$ cat config.mk
export PLATFORM = asap7
export DESIGN_NAME = vga_timing_gen
export DESIGN_NICKNAME = d
export VERILOG_FILES = /design/src/rtl/vga_timing_gen.sv
export SDC_FILE = /design/constraint.sdc
export NUM_CORES = 1
export LEC_CHECK = 0
export ABC_CLOCK_PERIOD_IN_PS = 740
export BUFFER_PORTS_ARGS = -buffer_cell BUFx2_ASAP7_75t_R
export CORE_MARGIN = 1
export CORE_UTILIZATION = 57
export CORNER = WC
export DETAILED_ROUTE_END_ITERATION = 6
export PLACE_DENSITY = 0.81
export SLEW_MARGIN = 40
export SYNTH_ARGS = -nofsm -noshare
export SYNTH_HDL_FRONTEND = slang
export SYNTH_SLANG_ARGS = --single-unit
$ cat constraint.sdc
# times in ps, capacitances in fF
create_clock -name vga_clk -period 740 [get_ports vga_clk]
set_clock_uncertainty 15 [all_clocks]
set_input_delay 74 -clock vga_clk [delete_from_list [all_inputs] [get_ports vga_clk]]
set_output_delay 74 -clock vga_clk [all_outputs]
set_load 0.5 [all_outputs]
$ cat src/rtl/vga_timing_gen.sv
// Raster timing generator: sync/porch/active counters with registered syncs, de, coordinates and frame markers.
// Outputs are one register stage from the counter update; the en=0 input stalls the raster and squelches pulses.
module vga_timing_gen #(
  parameter int H_SYNC   = 96,
  parameter int H_BP     = 48,
  parameter int H_ACTIVE = 640,
  parameter int H_FP     = 16,
  parameter int V_SYNC   = 2,
  parameter int V_BP     = 33,
  parameter int V_ACTIVE = 480,
  parameter int V_FP     = 10,
  parameter bit HS_POL   = 1'b0,
  parameter bit VS_POL   = 1'b0,
  parameter int CW       = 12
) (
  input  logic          vga_clk,
  input  logic          rst,
  input  logic          en,
  output logic [CW-1:0] h_cnt,
  output logic [CW-1:0] v_cnt,
  output logic [CW-1:0] x,
  output logic [CW-1:0] y,
  output logic          hsync,
  output logic          vsync,
  output logic          de,
  output logic          sol,
  output logic          sof,
  output logic          eof
);

  localparam int H_TOTAL = H_SYNC + H_BP + H_ACTIVE + H_FP;
  localparam int V_TOTAL = V_SYNC + V_BP + V_ACTIVE + V_FP;

  localparam logic [CW-1:0] ONE    = CW'(1);
  localparam logic [CW-1:0] H_LAST = CW'(H_TOTAL - 1);
  localparam logic [CW-1:0] V_LAST = CW'(V_TOTAL - 1);
  localparam logic [CW-1:0] H_SW   = CW'(H_SYNC);
  localparam logic [CW-1:0] V_SW   = CW'(V_SYNC);
  localparam logic [CW-1:0] H_AS   = CW'(H_SYNC + H_BP);
  localparam logic [CW-1:0] H_AE   = CW'(H_SYNC + H_BP + H_ACTIVE);
  localparam logic [CW-1:0] V_AS   = CW'(V_SYNC + V_BP);
  localparam logic [CW-1:0] V_AE   = CW'(V_SYNC + V_BP + V_ACTIVE);
  localparam logic [CW-1:0] X_LAST = CW'(H_ACTIVE - 1);
  localparam logic [CW-1:0] Y_LAST = CW'(V_ACTIVE - 1);

  logic [CW-1:0] h_nxt, v_nxt, x_nxt, y_nxt;
  logic          de_nxt, eof_nxt;

  // Every registered output is decoded from the next position so it lines up with h_cnt/v_cnt.
  always_comb begin
    h_nxt = h_cnt + ONE;
    v_nxt = v_cnt;
    if (h_cnt == H_LAST) begin
      h_nxt = '0;
      v_nxt = (v_cnt == V_LAST) ? '0 : v_cnt + ONE;
    end
    de_nxt  = (h_nxt >= H_AS) && (h_nxt < H_AE) && (v_nxt >= V_AS) && (v_nxt < V_AE);
    x_nxt   = de_nxt ? h_nxt - H_AS : '0;
    y_nxt   = de_nxt ? v_nxt - V_AS : '0;
    eof_nxt = de_nxt && (x_nxt == X_LAST) && (y_nxt == Y_LAST);
  end

  always_ff @(posedge vga_clk) begin
    if (rst) begin
      h_cnt <= '0;
      v_cnt <= '0;
      x     <= '0;
      y     <= '0;
      de    <= 1'b0;
      hsync <= HS_POL;
      vsync <= VS_POL;
      sol   <= 1'b0;
      sof   <= 1'b0;
      eof   <= 1'b0;
    end else if (en) begin
      h_cnt <= h_nxt;
      v_cnt <= v_nxt;
      x     <= x_nxt;
      y     <= y_nxt;
      de    <= de_nxt;
      hsync <= (h_nxt < H_SW) ? HS_POL : ~HS_POL;
      vsync <= (v_nxt < V_SW) ? VS_POL : ~VS_POL;
      sol   <= (h_nxt == '0);
      sof   <= (h_nxt == '0) && (v_nxt == '0);
      eof   <= eof_nxt;
    end else begin
      // Stalled: positional outputs hold, markers drop so they never repeat.
      sol <= 1'b0;
      sof <= 1'b0;
      eof <= 1'b0;
    end
  end

endmodule

==> results.ini, run 1 <==
[critical_path]
cp.arrival_ps=755
slowest_stage=DFFHQNx1
worstPathMaxFanout=7
cp_cell_sequence=OR4x1 > NOR2x1 > AND2x2 > AO221x1 > AND5x1 > OA211x2 > AND5x1 > AND5x1
r2r_end=eof
reg2reg_setup_slack_ps=39
end_kind=flip-flop
critical_path_class=reg -> reg
r2r-start=h_cnt[2]
cp.required_ps=794
cp_common_cell=AND5x1
cpPeakStageDelay_ps=125
crit_end=eof
startpoint=h_cnt[2]
reg2reg_depth=8
worstSetupStartpointType=flip-flop

[global_routing]
grt_usage_pct=9.48
overflow=0
grt_pass1_wl_um=1500
grt_pass1_vias=3144
grt_max_degree=26

[timing]
min_period_over_period_pct=94.7
finalSetupViolCount=0
setup_slack_ps=39.0
finalHoldViolCount=0
max_slew_margin_pct=44.0
clock.fmax_mhz=1430
setup_tns_ps=0
drv_slew=0
rsz0062_at_grt=false
max_slew.worst_pin.slew_ps=179
min_period_ps=701

[placed_design]
dp_hpwl_um=723
io_buffers=51
gp_congestion=0.610
dp_slack_ps=64.0
placedCellCount=472
place_area_um2=49.3

[detailed_routing]
finalWirelength_um=952
via_count=3530
drtIter0Drc=67
wl_m3_um=442
avgViaCountPerCell=7.32
drc_errors=0
wl_m2_um=334
drt.antenna.violating_nets=0
wire_per_inst_um=1.98
m4_length_um=134
dr.pass1.iters=4

[clock_tree]
cts_sinks=49
cts_buffer_depth=2
cts_setup_buffers=0
htreeDepth=2
insertion_delay_ps=94
cts_made_buffers=5
cts_tree=done
cts_root_buf=BUFx2
clk_pin_slew_ps=85

[power]
combPwrFrac_pct=8.7
p_sw_share_pct=27.9
power.leakage_nw=718
pwr_density_cell_nw_per_um2=2060
seqPwrFrac_pct=60.5
ir_drop_mv=0.858
pwr-share-clk_pct=30.7
p_sw_mw=0.0289
intPower_mw=0.0740

[yosys]
ys_seq_elements=49
synth_cell_types=35
ys_seq_area_share_pct=30.8
syn_inst=387
yosys_warnings=1
syn_area_per_cell_um2=0.120
syn_area_um2=46.4

[run_status]
status=complete, no violations

[floorplanning]
coreArea_um2=79.9
num_io_pins=57
die_w_um=11.0
rows=33
initial_core_util_pct=58.0
dieArea_um2=121
die_y_um=11.0

[hold_path]
hold_class=in -> reg

[final_layout]
design_area_um2=50.4
syn_to_final_growth_pct=8.71
final_cells=482
finish.utilization_pct=63.1
seq_area_um2=14.3
layout.nets=418
fillerInstances=459
multi_input_area_um2=25.6
drive_gt1_share_pct=36.1
diodes=0

[run]
cap_violations=0

==> cells in the final DEF, fill, tap and decap left out, types with 2 or more instances in the layout <==
| cell type | Yosys | layout |
|---|---|---|
| NOR2x1 | 17 | 17 |
| NOR3x1 | 3 | 3 |
| OR2x2 | 2 | 2 |
| OA211x2 | 11 | 11 |
| AND4x1 | 8 | 8 |
| XNOR2x2 | 20 | 20 |
| OR3x1 | 13 | 13 |
| BUFx2 | 37 | 73 |
| AO32x1 | 14 | 14 |
| AND3x1 | 11 | 11 |
| AO21x1 | 15 | 15 |
| OAI21x1 | 7 | 7 |
| AOI22x1 | 2 | 2 |
| DFFHQNx1 | 49 | 49 |
| OR5x1 | 6 | 6 |
| XOR2x2 | 3 | 3 |
| NAND3x1 | 2 | 2 |
| AND5x1 | 8 | 8 |
| AOI21x1 | 5 | 5 |
| OA21x2 | 7 | 7 |
| OAI22x1 | 16 | 16 |
| NAND2x1 | 21 | 21 |
| TIELOx1 | 1 | 5 |
| AND2x2 | 24 | 24 |
| INVx6 | 0 | 2 |
| OA22x2 | 2 | 2 |
| OR4x1 | 7 | 7 |
| INVx1 | 56 | 55 |
==> area by class of cell <==
type / instances / share of cell area, %
Clock buffer: 5 / 0.723
Clock inverter: 3 / 1.16
Inverter: 56 / 4.89
Multi-Input combinational cell: 230 / 50.8
Sequential cell: 49 / 28.4
Tap cell: 66 / 3.82
Tie cell: 5 / 0.434
Timing Repair Buffer: 68 / 9.84
==> sequential cells by signal, indices dropped and copies added, names as in the netlist <==
| name | cells |
|---|---|
| sof | 1 |
| vsync | 1 |
| h_cnt | 12 |
| de | 1 |
| x | 10 |
| hsync | 1 |
| sol | 1 |
| y | 9 |
| eof | 1 |
| v_cnt | 12 |
==> repair_timing <==
| item | 4_1_cts | 5_1_grt |
|---|---|---|
| hold buffers | 2 | 0 |
| resized for setup | 0 | 0 |
| endpoints found under the hold margin | 2 | 0 |
==> stage by stage <==
| step | hold WS, ps | power (mW) |
|---|---|---|
| CTS | 19.1 | 0.104 |
| finish | 21.7 | 0.104 |
| detailed placement | 62.0 | 0.0740 |
| floorplan | 53.8 | 0.0732 |
| global placement | 61.2 | 0.0739 |
| global route | 17.6 | 0.106 |
==> worst min path at each step <==
stage | cells past startpoint | start | endpoint | slack [ps]
after detailed placement | 1 | y[1] | y[1] | 62
after global routing | 4 | rst | h_cnt[11] | 18
after CTS | 4 | rst | h_cnt[11] | 19
after global placement | 1 | y[1] | y[1] | 61
final | 4 | rst | h_cnt[11] | 22
after floorplan | 1 | rst | h_cnt[1] | 54
==> worst max-delay path, delay by kind of cell, from the launching register on <==
family	cells	cell delay, ps
AOI/OAI and AO/OA	2	127
and+or+nand+nor	6	407
DFF	1	125
==> routing by layer <==
metal,vias to the layer above,global-route usage (%),share of wire [%]
M5,0,3.24,4.2
M1,1356,-,-
M4,53,3.61,14
M6,0,0,0
M7,-,0,0
M3,279,18.4,46
M2,1842,21.0,35
==> cell families after synthesis <==
group	synth area share (%)
compound gates	21.9
buf+inv	13.9
flops	30.8
xor+xnor	7.96
simple gates	25.4
other cells	0.0944
==> Yosys cell counts <==
cell | number | area, µm²
AOI22x1 | 2 | 0.292
AO32x1 | 14 | 1.63
AO221x1 | 1 | 0.146
BUFx3 | 13 | 1.14
OA22x2 | 2 | 0.292
NOR2x1 | 17 | 1.49
AND3x2 | 1 | 0.102
XOR2x2 | 3 | 0.481
BUFx6f | 1 | 0.146
OR4x1 | 7 | 0.714
AND2x2 | 24 | 2.10
AO22x1 | 1 | 0.131
OAI21x1 | 7 | 0.816
OR3x1 | 13 | 1.14
XNOR2x2 | 20 | 3.21
TIELOx1 | 1 | 0.0437
OR5x1 | 6 | 0.700
NOR3x1 | 3 | 0.481
OA21x2 | 7 | 0.714
BUFx2 | 37 | 2.70
OA211x2 | 11 | 1.28
OAI22x1 | 16 | 2.33
AND5x1 | 8 | 0.933
OR2x2 | 2 | 0.175
AND4x1 | 8 | 0.816
OA33x2 | 1 | 0.146
AOI21x1 | 5 | 0.583
AND3x1 | 11 | 0.962
NAND2x1 | 21 | 1.84
OA31x2 | 1 | 0.219
DFFHQNx1 | 49 | 14.3
INVx1 | 56 | 2.45
NAND3x1 | 2 | 0.321
AO21x1 | 15 | 1.31
AO31x2 | 1 | 0.233
==> power by group through the flow <==
stage,clock [mW],sequential (mW),combinational [mW]
floorplan,0,0.0650,0.00828
global placement,0,0.0652,0.00870
detailed placement,0,0.0652,0.00883
CTS,0.0321,0.0627,0.00900
global route,0.0338,0.0628,0.00940
finish,0.0318,0.0627,0.00904
(Power assumes the default switching activity.)
==> inputs of run 2 (changes only) <==
--- a/config.mk
+++ b/config.mk
@@ -5,13 +5,14 @@
 export SDC_FILE = /design/constraint.sdc
 export NUM_CORES = 1
 export LEC_CHECK = 0
+export ABC_AREA = 1
 export ABC_CLOCK_PERIOD_IN_PS = 740
 export BUFFER_PORTS_ARGS = -buffer_cell BUFx2_ASAP7_75t_R
 export CORE_MARGIN = 1
-export CORE_UTILIZATION = 57
+export CORE_UTILIZATION = 59
 export CORNER = WC
 export DETAILED_ROUTE_END_ITERATION = 6
-export PLACE_DENSITY = 0.81
+export PLACE_DENSITY = 0.83
 export SLEW_MARGIN = 40
 export SYNTH_ARGS = -nofsm -noshare
 export SYNTH_HDL_FRONTEND = slang
==> run 2 against run 1 <==
  * Count of clock-buffer cells in the layout stayed put
  * Final area is 20% higher
  * Register-to-register slack worse by 5 ps
  * Combinational power is 10% lower
  * Synthesized cell count is 16% higher
  * Hold slack worse by 11 ps
  * Flip-flop and latch count stayed put
  * Total power is 3.7% lower
  * Via count is 8.9% higher
  * Critical path depth is 6 higher
==> results.ini, run 2 <==
[run_status]
status=complete, no violations

[global_routing]
grt-busiest-layer=M2
overflow=0  ; unchanged
grt_usage_pct=9.94  ; +0.46 points
grtUsagem2_pct=23.0  ; +2.0 points
grtUsagem4_pct=2.45  ; -1.2 points
grt_max_degree=19  ; -27%
m3_usage_pct=20.6  ; +2.2 points
grt_pass1_wl_um=1740  ; +15%
grt_pass1_vias=3578  ; +14%

[yosys]
synth_cell_types=33  ; -5.7%
syn_area_per_cell_um2=0.120  ; +0.38%
syn_inst=447  ; +16%
ys_seq_elements=49  ; unchanged
syn_area_um2=53.7  ; +16%
ys_seq_area_share_pct=26.6  ; -4.2 points
synth.top_cell.area_share_pct=26.6  ; -4.2 points
ys_top_cells_by_area=DFFHQNx1 (27%), OAI21x1 (8.9%), NAND2x1 (8.6%)
synth_ff_type=DFFHQNx1
yosysMostFrequentCell=INVx1
yosys-top-cells-count=INVx1 (72), NAND2x1 (53), DFFHQNx1 (49)
yosys_warnings=1  ; unchanged
synth_top_area_cell=DFFHQNx1
synthArstFlopShare_pct=0  ; unchanged

[run]
cap_violations=0  ; unchanged

[final_layout]
layout_commonest_cell=BUFx2
layout_common_cells=BUFx2 (82), INVx1 (72), NAND2x1 (53)
layout.nets=516  ; +23%
drive_gt1_share_pct=33.1  ; -3.0 points
diodes=0  ; unchanged
final_cells=584  ; +21%
syn_to_final_growth_pct=12.7
top_regs=h_cnt: 12 flops, v_cnt: 12 flops, x: 10 flops

[detailed_routing]
dr.pass1.iters=4  ; unchanged
wire_per_inst_um=1.83  ; -7.6%
avgViaCountPerCell=6.58  ; -10%
drc_errors=0  ; unchanged
drtIter0Drc=38  ; -43%
finalWirelength_um=1070  ; +12%
drt.antenna.violating_nets=0  ; unchanged
via_count=3843  ; +8.9%

[hold_path]
hold_path.startpoint=rst
hold_class=in -> reg

[floorplanning]
dieArea_um2=133  ; +9.8%
rows=35  ; +6.1%
num_io_pins=57  ; unchanged
die_w_um=11.5  ; +4.8%
die_y_um=11.5  ; +4.8%
coreArea_um2=89.8  ; +12%
initial_core_util_pct=59.8  ; +1.8 points

[clock_tree]
cts_root_buf=BUFx2
insertion_delay_ps=89  ; -5 ps
htreeDepth=2  ; unchanged
cts_sinks=49  ; unchanged
cts_made_buffers=5  ; unchanged
cts_tree=done
cts_buffer_depth=2  ; unchanged
clk_pin_slew_ps=76  ; -9 ps

[timing]
min_period_over_period_pct=95.4  ; +0.64 points
max_slew.worst_pin.slew_ps=156  ; -23.8 ps
finalSetupViolCount=0  ; unchanged
finalHoldViolCount=0  ; unchanged
drv_slew=0  ; unchanged
rsz0062_at_grt=false
clock.fmax_mhz=1420  ; -0.67%
min_period_ps=706  ; +4.72 ps
max_slew_margin_pct=51.4  ; +7.4 points
setup_tns_ps=0  ; unchanged

[power]
seqPwrFrac_pct=62.9  ; +2.4 points
pwr-share-clk_pct=28.9  ; -1.8 points
power.leakage_nw=842  ; +17%
combPwrFrac_pct=8.1  ; -0.6 points
p_sw_share_pct=26.7  ; -1.1 points
ir_drop_mv=0.822  ; -4.1%
pwr_density_cell_nw_per_um2=1650  ; -20%
power_mw=0.0997  ; -3.7%
intPower_mw=0.0722  ; -2.4%
p_sw_mw=0.0267  ; -7.7%

[critical_path]
cp_common_cell=NOR2x2
critical_path_class=reg -> reg
slowest_stage=DFFHQNx1
r2r-start=h_cnt[0]
end_kind=flip-flop
cp.arrival_ps=757  ; +2 ps
cp_cell_sequence=NOR2x2 > NAND2x2 > INVx8 > NAND2x2 > NOR2x2 > NAND2x1 > OAI21x1 > OAI21x1 > NOR2x2 > NAND2x2 > NAND3x2 > NOR2x2 > INVx2 > OAI21x1
cpPeakStageDelay_ps=122  ; -4 ps
worstSetupStartpointType=flip-flop
worstPathMaxFanout=13  ; +6
cp.required_ps=792  ; -2 ps
startpoint=h_cnt[0]

[placed_design]
io_buffers=51  ; unchanged
gp_congestion=0.589  ; -3.4%
placedCellCount=565  ; +20%
dp_hpwl_um=889  ; +23%

[run 2: worst paths after layout]
check	endpoint	slack, ps	depth (start not counted)
worst max-delay path	y[6]	34	14
worst min-delay path	vsync	11	3
worst max register to register	y[6]	34	14
worst min register to register	x[1]	66	1
[run 2: power by group through the flow]
stage / logic, mW / clock network, mW / registers, mW
final: 0.00811 / 0.0289 / 0.0628
after detailed placement: 0.00769 / 0 / 0.0653
after global placement: 0.00734 / 0 / 0.0653
after CTS: 0.00777 / 0.0288 / 0.0628
after floorplan: 0.00597 / 0 / 0.0653
after global routing: 0.00859 / 0.0307 / 0.0628
[run 2: per-layer routing]
layer	wire (µm)	up-vias
M1	-	1538
M5	24	0
M7	0	-
M3	527	219
M4	107	37
M2	406	2049
M6	0	0
[run 2: per-stage QoR]
stage / instance area, µm² / util [%] / worst slack, ps / hold WS (ps)
after CTS: 59.7 / 66.5 / 26.3 / 9.36
final: 60.6 / 67.4 / 34.3 / 10.9
after detailed placement: 59.0 / 65.7 / 41.0 / 67.1
after global placement: 58.8 / 65.5 / 52.5 / 66.4
after global routing: 60.6 / 67.4 / 2.02 / 4.79
after floorplan: 53.9 / - / 86.0 / 55.5
[run 2: area by class of cell]
type,count,area (µm²)
Multi-Input combinational cell,294,33.9
Sequential cell,49,14.3
Timing Repair Buffer,81,5.96
Tap cell,70,2.04
Fill cell,472,29.3
Clock buffer,5,0.365
Clock inverter,3,0.262
Tie cell,5,0.219
Inverter,77,3.54
[run 2: worst max-delay path, delay by kind of cell (launching register included)]
family                 cells  cell delay (ps)
AO/OA/AOI/OAI              3               98
AND/OR/NAND/NOR            9              377
flip-flops                 1              122
buffers and inverters      2               64
[run 2: what timing repair did]
item / 4_1_cts / 5_1_grt
resized for setup: 0 / 1
hold endpoints to repair: 2 / 0
setup buffers: 0 / 10
endpoints found under the setup margin: 0 / 6
hold buffers: 1 / 0
[run 2: cell families after synthesis]
| logic type | synth area share [%] |
|---|---|
| AND/OR/NAND/NOR | 34.4 |
| XOR/XNOR | 5.67 |
| AO/OA/AOI/OAI | 22.9 |
| buffers and inverters | 10.4 |
| other | 0.0814 |
| flip-flops | 26.6 |
